$ cat src/rtl/reg_write_arbiter.sv
// reg_write_arbiter: shares the register-file write port between the in-order
// writeback stage and buffered long-latency (mul/div) results. It keeps a
// scoreboard of destinations with outstanding long results, which drives the
// decode stall, and a starvation counter so that a steady stream of writebacks
// cannot hold a buffered result off the port for more than STARVE_LIMIT cycles.
module reg_write_arbiter #(
   parameter int DATA_W       = 32,
   parameter int BUF_DEPTH    = 2,
   parameter int STARVE_LIMIT = 4
) (
   input  logic              clk,
   input  logic              rst,
   input  logic              wbValid,
   input  logic [4:0]        wbReg,
   input  logic [DATA_W-1:0] wbData,
   output logic              wbHold,
   input  logic              lrIssue,
   input  logic [4:0]        lrIssueReg,
   input  logic              lrValid,
   input  logic [4:0]        lrReg,
   input  logic [DATA_W-1:0] lrData,
   output logic              lrReady,
   input  logic [4:0]        readReg1,
   input  logic [4:0]        readReg2,
   output logic              stall,
   output logic [31:0]       pendingMask,
   output logic              write,
   output logic [4:0]        writeReg,
   output logic [DATA_W-1:0] writeData
);

   localparam int PTR_W = (BUF_DEPTH > 1) ? $clog2(BUF_DEPTH) : 1;
   localparam int CNT_W = PTR_W + 1;
   localparam int AGE_W = $clog2(STARVE_LIMIT + 1);

   logic [4:0]        buf_reg  [BUF_DEPTH];
   logic [DATA_W-1:0] buf_data [BUF_DEPTH];
   logic [PTR_W-1:0]  wr_ptr, rd_ptr;
   logic [CNT_W-1:0]  count;
   logic [AGE_W-1:0]  age;
   logic [31:0]       mask_next;

   logic buf_non_empty, buf_full, starve, push, pop, sel_wb;
   logic [4:0]        head_reg;
   logic [DATA_W-1:0] head_data;

   assign buf_non_empty = (count != '0);
   assign buf_full      = (count == CNT_W'(BUF_DEPTH));
   assign head_reg      = buf_reg[rd_ptr];
   assign head_data     = buf_data[rd_ptr];
   assign starve        = buf_non_empty && (age == AGE_W'(STARVE_LIMIT));

   // lrReady comes only from registered occupancy, so lrValid never loops back to it.
   assign lrReady = !buf_full;
   assign push    = lrValid && lrReady;
   assign pop     = starve || (!wbValid && buf_non_empty);
   assign sel_wb  = wbValid && !starve;
   assign wbHold  = wbValid && starve;

   assign stall = ((readReg1 != 5'd0) && pendingMask[readReg1]) ||
                  ((readReg2 != 5'd0) && pendingMask[readReg2]);

   // Buffer storage; contents are don't-care while not counted as occupied.
   always_ff @(posedge clk) begin
      if (push) begin
         buf_reg[wr_ptr]  <= lrReg;
         buf_data[wr_ptr] <= lrData;
      end
   end

   // Buffer pointers, occupancy and head age (restarts whenever a new head takes over).
   always_ff @(posedge clk) begin
      if (rst) begin
         wr_ptr <= '0;
         rd_ptr <= '0;
         count  <= '0;
         age    <= '0;
      end else begin
         if (push) wr_ptr <= wr_ptr + 1'b1;
         if (pop)  rd_ptr <= rd_ptr + 1'b1;
         count <= count + CNT_W'(push) - CNT_W'(pop);
         if (pop || !buf_non_empty)
            age <= '0;
         else if (age != AGE_W'(STARVE_LIMIT))
            age <= age + 1'b1;
      end
   end

   // Scoreboard next value: a new issue outranks the clear from a same-register pop.
   always_comb begin
      mask_next = pendingMask;
      if (pop)
         mask_next[head_reg] = 1'b0;
      if (lrIssue && (lrIssueReg != 5'd0))
         mask_next[lrIssueReg] = 1'b1;
   end

   // Scoreboard register.
   always_ff @(posedge clk) begin
      if (rst) pendingMask <= '0;
      else     pendingMask <= mask_next;
   end

   // Registered write port; r0 targets are consumed but never strobe write.
   always_ff @(posedge clk) begin
      if (rst) begin
         write     <= 1'b0;
         writeReg  <= '0;
         writeData <= '0;
      end else if (pop) begin
         write     <= (head_reg != 5'd0);
         writeReg  <= head_reg;
         writeData <= head_data;
      end else if (sel_wb) begin
         write     <= (wbReg != 5'd0);
         writeReg  <= wbReg;
         writeData <= wbData;
      end else begin
         write <= 1'b0;
      end
   end

endmodule
$ cat config.mk
export PLATFORM = ihp-sg13g2
export DESIGN_NAME = reg_write_arbiter
export DESIGN_NICKNAME = d
export VERILOG_FILES = /design/src/rtl/reg_write_arbiter.sv
export SDC_FILE = /design/constraint.sdc
export NUM_CORES = 1
export LEC_CHECK = 0
export ABC_AREA = 1
export BUFFER_PORTS_ARGS = -buffer_cell sg13g2_buf_2
export CAP_MARGIN = 20
export CORE_MARGIN = 18
export CORE_UTILIZATION = 41
export CTS_CLUSTER_DIAMETER = 50
export DETAILED_ROUTE_END_ITERATION = 12
export PLACE_DENSITY_LB_ADDON = 0.1
export SETUP_SLACK_MARGIN = 0.05
export SYNTH_ARGS = -nofsm -noshare
export SYNTH_HDL_FRONTEND = slang
export SYNTH_SLANG_ARGS = --single-unit
$ cat constraint.sdc
create_clock -name clk -period 2.3 [get_ports clk]
set_clock_uncertainty 0.15 [all_clocks]
set_input_delay 0.23 -clock clk [delete_from_list [all_inputs] [get_ports clk]]
set_output_delay 0.23 -clock clk [all_outputs]
set_load 0.03 [all_outputs]
==> results of run 1 <==
==> metal layers <==
| layer | part of all wire (%) | GRT usage (%) |
|---|---|---|
| Metal2 | 51 | 20.7 |
| Metal3 | 47 | 14.9 |
| Metal4 | 2.2 | 0 |
| Metal5 | 0 | 0 |
==> kinds of logic (layout without fill, tap and decap cells) <==
family                 count (synthesis)  after routing  share of synthesized area [%]
AO/OA/AOI/OAI                        307            307                           19.8
XOR/XNOR                               4              4                          0.413
buffers and inverters                139            459                           6.82
flip-flops                           152            152                           52.9
other                                  1            152                         0.0516
AND/OR/NAND/NOR                      356            356                           20.0
==> layout make-up <==
| cell class | instances | area share, % |
|---|---|---|
| Clock inverter | 8 | 0.222 |
| Inverter | 80 | 2.26 |
| Tie cell | 152 | 5.64 |
| Timing Repair Buffer | 322 | 17.2 |
| Sequential cell | 152 | 38.0 |
| Multi-Input combinational cell | 667 | 28.9 |
| Clock buffer | 49 | 7.69 |
==> report_power, final <==
| group | switching, mW | internal, mW |
|---|---|---|
| logic | 1.27 | 0.785 |
| clock network | 0.906 | 2.07 |
| registers | 0.258 | 4.63 |
==> placed cells by master, fill, tap and decap left out, drive strengths merged <==
master	instances
inv	88
dfrbpq	152
tiehi	152
and2	1
a21oi	188
nand2	167
nor4	4
o21ai	119
xnor2	3
nand2b	18
nor2b	38
xor2	1
nor2	84
nand3	35
dlygate4sd3	80
buf	291
nor3	9
==> worst reg2reg max path, delay by kind of cell, from the launching register on <==
kind                   cells  stage delay [ns]
buffers and inverters      3             0.67
AOI/OAI and AO/OA          1             0.07
DFF                        1             0.26
and+or+nand+nor            5             0.48
==> worst paths after layout <==
path / startpoint / to / slack, ns / depth (start not counted)
setup / recovery: flop / write / 0.55 / 9
hold / removal: lrIssueReg[2] / pendingMask[24] / 0.05 / 4
setup reg to reg: flop / write / 0.55 / 9
hold reg to reg: pendingMask[0] / pendingMask[0] / 0.13 / 2
==> through the flow <==
| stage | util, % | total power [mW] | area, um^2 | hold slack [ns] |
|---|---|---|---|---|
| floorplan | - | 6.26 | 15200 | 0.106 |
| global placement | 49.9 | 6.88 | 16700 | 0.121 |
| detailed placement | 49.9 | 6.90 | 16700 | 0.127 |
| CTS | 58.4 | 9.99 | 19600 | 0.0301 |
| global route | 58.4 | 10.4 | 19600 | 0.0462 |
| finish | 58.4 | 9.92 | 19600 | 0.0502 |
==> timing repair <==
action                                  CTS  global route
endpoints found under the hold margin   122             0
setup buffers                             0             0
resized for setup                         0             0
hold buffers                             80             0
endpoints found under the setup margin    0             0
==> metrics.txt, run 1 <==
Metal2 Wirelength approximately 16000 um; most instantiated library cell after synthesis a21oi_1; Seq/Total Area, Yosys between 50% and 60%; fin nets 1518; largest net degree at the start of global routing 17; initial core utilization a little over two fifths; Metal4 wire len about 700 um; antenna viol nets, final 0; CP max stage cell dlygate4sd3_1; Avg Inst Size Synth between 10 and 15 um^2; CTS tree built; failing checks fanout limit; Die ar. approximately 0.05 mm^2; Synth Warn # 1; Die X 221 um; Layout area overhead 39.1%; Die Span Y 221 um; Clock Tree Root buf_8; Metal3 routed WL roughly 15000 um; register area between 0.007 and 0.008 mm^2; Setup-failing EPs final 0; Crit Path Class reg2reg; Fill cells 1867; peak supply drop roughly 9.7 mV; Max Cap Viol 0; crit path buf inv count 3; via count 7369; share of layout cells above drive strength 1 16.1%; remaining global-route overflow 0; final worst-path setup slack 0.549 ns; top cells by area, synth dfrbpq_1 53%, a21oi_1 12%, nand2_1 8.4%; Post-Synthesis Cells approximately 960; initial drt markers 237; Slew @ Worst Pin 0.485 ns; cell taking the most area after synthesis dfrbpq_1; I/O Pins about 170; Main synth FF type dfrbpq_1; max reg flops 64; Post-Place Cells 1293; Setup crit start kind flop; tap cells 0; number of diodes 0; most used cell, CP nand2b_1; setup TNS 0 ns; Hold Path Class in2reg; total routed wirelength approximately 32000 um; RSZ-0062 raised after global routing false; Slew Viols, Final 0; DRT Pass-1 Iters 4; Max-slew headroom 80.7%; WL per Instance between 20 and 25 um; Largest Register buf_data; first-pass GRT wire length ~50000 um; crit-path cells buf_1 > nand2b_1 > nand2b_1 > inv_2 > nor2_2 > nand3_1 > nand2_1 > a21oi_1 > dlygate4sd3_1; Pwr Density roughly 510 mW/mm^2; antenna violations before repair 0; min cycle time layout 1.75 ns; Pleak around 990 nW; RePlAce Congestion approximately 0.52; required time worst endpoint between 2 and 2.5 ns; dpl hpwl 25200 um; Max Clk Rate approximately 570 MHz; critical path fanouts, max 8; multi-input logic area approximately 0.0057 mm^2; max-fanout violation count 1; biggest regs buf_data (64), pendingMask (32), writeData (32); Skew-Pair Late Insertion Delay roughly 0.37 ns; Clock transition at path regs around 0.03 ns; dpl ws 0.686 ns; Synth cell types 22; Mapped Area 0.0141 mm^2; fin crit share around three quarters; DRC viols 0; Finished Layout Cells 1430; H-tree level count 5; Worst Setup End Kind flop; clk sinks 152; CP arrival between 1.5 and 2 ns; Yosys reg bits around 150; Via density roughly 5.2; Synth top cells by count 188 x a21oi_1, 162 x nand2_1, 152 x dfrbpq_1; delay-heaviest family, CP buffers and inverters; Hold Vio Cnt, Final 0; number of global-route vias before repair 7808; Clock Tree Buf Depth 3; Port Buffers around 170; Overall Global Routing Usage under 10%; Core Area between 0.03 and 0.04 mm^2; CP max stage delay about 0.38 ns; CTS Buf Count 49; post-synth top area share a little over half; placement row count 48; status finished, violations left
No activity file was read; power rests on OpenSTA's default activity.
==> inputs of run 2 (changes only) <==
- clock period: 2.3 -> 1.4 ns (I/O delays scaled with it)
==> run 2 against run 1 <==
  * The run ends with fanout limit, setup timing unresolved
  * Final area is 4.8% higher
  * Register-to-register slack worse by 0.48 ns
  * Routed wire length is 7.2% higher
  * Critical path depth stayed put
  * Utilization is 2.8 points higher
  * Via count is 5.2% higher
  * First-iteration DRC count is 52% higher
  * Sequential share of layout area is 1.5 points lower
==> metrics.txt, run 2 (synthesis results as in run 1) <==
Finished Core Util 61.2% (+2.8 points); Via density 5.19 (+0.72%); total routed wirelength 34400 um (+7.2%); Die ar. 0.0490 mm^2 (unchanged); Worst Setup End Kind output pin; WL per Instance 23.1 um (+2.7%); placement row count 48 (unchanged); Max Clk Rate 663 MHz; fin nets 1581 (+4.2%); most common cell after layout, fill and taps aside buf_2; CTS tree built; initial core utilization 42.0% (unchanged); Clock transition at path regs 0.03 ns (about the same); Layout area overhead 45.8%; Fill cells 1817 (-2.7%); Pleak 954 nW (-4.0%); peak supply drop 20.5 mV (+110%); crit-path cells nand2_1 > nand3_1 > nand3_1 > nand2_1 > nand2_1 > nand3_1 > nand2_2 > nand2_2 > buf_8; CP max stage cell dfrbpq_1; total power 16.9 mW (+70%); Skew-Pair Late Insertion Delay 0.37 ns (about the same); remaining global-route overflow 0 (unchanged); antenna viol nets, final 0 (unchanged); fin crit share 108%; RSZ-0062 raised after global routing true; Hold Path Class in2reg; status finished, violations left; first-pass GRT wire length 52500 um (+4.8%); number of diodes 0 (unchanged); Slew @ Worst Pin 0.415 ns (-0.0699 ns); antenna violations before repair 0 (unchanged); RePlAce Congestion 0.540 (+2.9%); multi-input logic area 0.00570 mm^2 (+0.71%); Slew Viols, Final 0 (unchanged); Comb power frac 23.1% (+2.4 points); Crit Path Class reg2out; largest net degree at the start of global routing 17 (unchanged); most frequent cells in the layout 190 x buf_2, 188 x a21oi_1, 154 x nand2_1; Max-slew headroom 83.5% (+2.8 points); Largest Register buf_data; max reg flops 64 (unchanged); Hold Vio Cnt, Final 0 (unchanged); via count 7749 (+5.2%); register area 0.00749 mm^2 (+0.61%); Die X 221 um (unchanged); share of layout cells above drive strength 1 21.3% (+5.2 points); Port Buffers 166 (unchanged); tap cells 0 (unchanged); H-tree level count 5 (unchanged); Overall Global Routing Usage 9.29% (+0.53 points); I/O Pins 167 (unchanged); CTS Buf Count 49 (unchanged); final worst-path setup slack -0.108 ns (-0.656 ns); number of global-route vias before repair 8014 (+2.6%); DRC viols 0 (unchanged); CP arrival 1.22 ns (-0.63 ns); clk sinks 152 (unchanged); Psw 4.20 mW (+72%); DRT Pass-1 Iters 4 (unchanged); clock network fraction of total power 29.2% (-0.8 points); Setup crit start kind flop; Seq pwr share 47.7% (-1.5 points); Core Area 0.0335 mm^2 (unchanged); Max Cap Viol 0 (unchanged); failing checks fanout limit, setup timing; Die Span Y 221 um (unchanged); Power Internal 12.7 mW (+70%); Clock Tree Root buf_8; required time worst endpoint 1.11 ns (-1.29 ns); Setup-failing EPs final 1 (+1); Pwr Density 823 mW/mm^2 (+62%); biggest regs buf_data (64), pendingMask (32), writeData (32); max-fanout violation count 1 (unchanged); Clock Tree Buf Depth 3 (unchanged); initial drt markers 360 (+52%); dpl hpwl 26300 um (+4.5%); CP max stage delay 0.22 ns (-0.16 ns); min cycle time layout between 1.5 and 2 ns; switching power share of the total 24.9% (+0.31 points); critical path fanouts, max 4 (-4)
==> run 2: repair_timing <==
item / CTS / global route
hold endpoints to repair: 146 / 0
pin swaps: 7 / 26
resized for setup: 25 / 46
cloned: 0 / 0
hold buffers: 84 / 0
setup buffers: 6 / 26
endpoints found under the setup margin: 19 / 126
==> run 2: final cells by class <==
class                   instances  share of cell area, %
clock buffers                  49                   7.33
clock inverters                 8                  0.212
inverters                      80                   2.27
multi-input cells             667                   27.8
flip-flops and latches        152                   36.5
tie cells                     152                   5.38
repair buffers                385                   20.5
==> run 2: worst paths after layout <==
path | from | endpoint | slack [ns] | depth (start not counted)
max | pendingMask[6] | stall | -0.11 | 9
min | lrValid | wr_ptr | 0.01 | 6
max reg2reg | age[0] | pendingMask[5] | 0.07 | 11
min reg2reg | buf_data[0][18] | buf_data[0][18] | 0.13 | 2
==> run 2: through the flow <==
step | setup TNS (ns) | area [um^2] | cells | hold WS, ns | setup slack [ns]
2_1_floorplan | 0 | 15200 | 1110 | 0.104 | 0.211
3_3_place_gp | 0 | 17100 | 1321 | 0.118 | 0.0425
3_5_place_dp | 0 | 17100 | 1321 | 0.126 | 0.0121
4_1_cts | -0.0991 | 20100 | 1468 | 0.0430 | -0.0991
5_1_grt | -0.199 | 20500 | 1493 | 0.0303 | -0.185
6_report | -0.108 | 20500 | 1493 | 0.0107 | -0.108
==> run 2: layer usage <==
layer / global-route usage (%) / routed length (um) / vias up
Metal1: - / - / 4192
Metal2: 22.4 / 18100 / 3458
Metal3: 15.4 / 15700 / 99
Metal4: 0.126 / 604 / 0
Metal5: 0 / 0 / -
==> run 2: worst max-delay path, delay by kind of cell (launching register included) <==
family	cells	cell delay, ns
flip-flops	1	0.22
buffers and inverters	1	0.09
AND/OR/NAND/NOR	8	0.53
==> run 2: power groups by stage <==
stage | Clock [mW] | Sequential [mW] | Combinational (mW)
2_1_floorplan | 0 | 8.22 | 2.06
3_3_place_gp | 0 | 8.08 | 3.44
3_5_place_dp | 0 | 8.09 | 3.49
4_1_cts | 4.98 | 8.06 | 3.69
5_1_grt | 5.19 | 8.15 | 4.34
6_report | 4.94 | 8.05 | 3.90
==> inputs of run 3 (changes only) <==
- ABC_CLOCK_PERIOD_IN_PS: default -> 1400
- BUFFER_PORTS_ARGS: -buffer_cell sg13g2_buf_2 -> default
- DONT_BUFFER_PORTS: default -> 1
- SLEW_MARGIN: default -> 5
==> run 3 against run 2 <==
  * The run still ends with fanout limit, setup timing unresolved
  * Clock power about the same
  * Sequential cell count unchanged
  * Routed wire length is 0.33% lower
  * First-iteration DRC count fell by 30%
  * Utilization fell by 3.9 points
  * Clock-buffer cell count is the same
  * Global-route usage down 0.12 points
==> metrics.txt, run 3 (synthesis results as in run 1) <==
status finished, violations left; failing checks fanout limit, setup timing; Slew Viols, Final 0 (unchanged); biggest regs buf_data (64), pendingMask (32), writeData (32); H-tree level count 5 (unchanged); Crit Path Class reg2out; Port Buffers 0 (-100%); antenna violations before repair 0 (unchanged); Die X 221 um (unchanged); dpl ws -0.0119 ns (-0.0240 ns); initial core utilization 42.0% (unchanged); antenna viol nets, final 0 (unchanged); CTS Buf Count 49 (unchanged); Finished Core Util 57.3% (-3.9 points); Clock Tree Buf Depth 3 (unchanged); Die ar. 0.0490 mm^2 (unchanged); CP max stage delay 0.21 ns (about the same); Pleak 1010 nW (+5.8%); min cycle time layout 1.46 ns (-0.0520 ns); Largest Register buf_data; Die Span Y 221 um (unchanged); DRT Pass-1 Iters 4 (unchanged); Worst Setup End Kind output pin; Skew-Pair Late Insertion Delay 0.38 ns (about the same); max-fanout violation count 1 (unchanged); crit-path cells a21oi_1 > o21ai_1 > nand2_1 > nand2_1 > nand2_1 > nand3_1 > nand2_1 > nand2_2 > buf_8; fin crit share 104% (-3.7 points); largest net degree at the start of global routing 54 (+37); share of layout cells above drive strength 1 11.6% (-9.7 points); fin nets 1445 (-8.6%); WL per Instance 25.3 um (+9.7%); Setup crit start kind flop; number of diodes 0 (unchanged); Setup-failing EPs final 1 (unchanged); Hold Path Class in2reg; final worst-path setup slack -0.0555 ns (+0.0520 ns); reg2reg setup slack 0.09 ns (+0.02 ns); Slew @ Worst Pin 0.447 ns (+0.0328 ns); via count 7372 (-4.9%); Core Area 0.0335 mm^2 (unchanged); most common cell after layout, fill and taps aside a21oi_1; Clock Tree Root buf_8; Finished Layout Cells 1357 (-9.1%); Hold Vio Cnt, Final 0 (unchanged); CP max stage cell dfrbpq_1; placement row count 48 (unchanged); CP arrival 1.17 ns (-0.05 ns); most frequent cells in the layout 185 x a21oi_1, 152 x tiehi, 150 x nand2_1; most used cell, CP nand2_1; clk sinks 152 (unchanged); number of global-route vias before repair 7553 (-5.8%); Pwr Density 863 mW/mm^2 (+4.9%); dpl hpwl 25600 um (-2.6%); RSZ-0062 raised after global routing true; total routed wirelength 34300 um (-0.33%); Max Clk Rate 687 MHz (+3.6%); RePlAce Congestion 0.528 (-2.1%); Overall Global Routing Usage 9.17% (-0.12 points); Layout area overhead 36.4%; required time worst endpoint 1.11 ns (about the same); DRC viols 0 (unchanged); Max-slew headroom 82.2% (-1.3 points); Post-Place Cells 1178 (-11%); initial drt markers 253 (-30%); tap cells 0 (unchanged); Max Cap Viol 0 (unchanged); first-pass GRT wire length 51400 um (-2.1%); max reg flops 64 (unchanged); peak supply drop 21.2 mV (+3.1%); I/O Pins 167 (unchanged); critical path fanouts, max 4 (unchanged); remaining global-route overflow 0 (unchanged); Clock transition at path regs 0.03 ns (about the same); CTS tree built; Via density 5.43 (+4.7%); total power 16.6 mW (-1.9%)
run 3: cell count changes in the layout (fill, tap and decap cells not counted), sizes merged:
cell | previous run | this run
buf | 351 | 211
dlygate4sd3 | 83 | 87
run 3: what timing repair did:
item,CTS,global route
setup endpoints to repair,47,130
pin swaps,4,21
hold buffers,87,0
resized for setup,32,51
setup buffers,9,17
hold endpoints to repair,152,0
run 3: cell type report:
type,instances,area [um^2]
Clock inverter,8,43.5
Clock buffer,49,1500
Inverter,80,457
Sequential cell,152,7480
Tie cell,152,1100
Multi-Input combinational cell,667,5750
Fill cell,1895,14300
Timing Repair Buffer,249,2870
run 3: worst paths after layout:
path,cells after the start,from,end
worst max-delay path,9,pendingMask[5],stall
worst min-delay path,4,lrIssueReg[0],pendingMask[2]
worst max register to register,10,age[0],pendingMask[2]
worst min register to register,1,rd_ptr,rd_ptr
run 3: power breakdown:
part | internal, mW | switching, mW
registers | 7.61 | 0.744
logic | 1.42 | 1.86
clock network | 3.40 | 1.55
run 3: critical path: cells and delay by family (launching register included):
kind | cells | cell delay, ns
AND/OR/NAND/NOR | 6 | 0.36
AO/OA/AOI/OAI | 2 | 0.13
flip-flops | 1 | 0.21
buffers and inverters | 1 | 0.09
run 3: layer usage:
metal,track usage [%],routed length (um),vias to the layer above,part of all wire (%)
Metal1,-,-,3924,-
Metal2,21.7,17600,3312,51
Metal5,0,5,-,0.015
Metal3,15.6,15900,134,46
Metal4,0,881,2,2.6
run 3: per-stage QoR:
step,instance area [um^2],hold WS [ns],setup TNS [ns]
final,19200,0.00150,-0.0555
after global routing,19200,0.0154,-0.236
after CTS,18800,0.00702,-0.166
after detailed placement,15700,0.0706,-0.0119
after global placement,15700,0.0705,0
after floorplan,15200,0.104,0
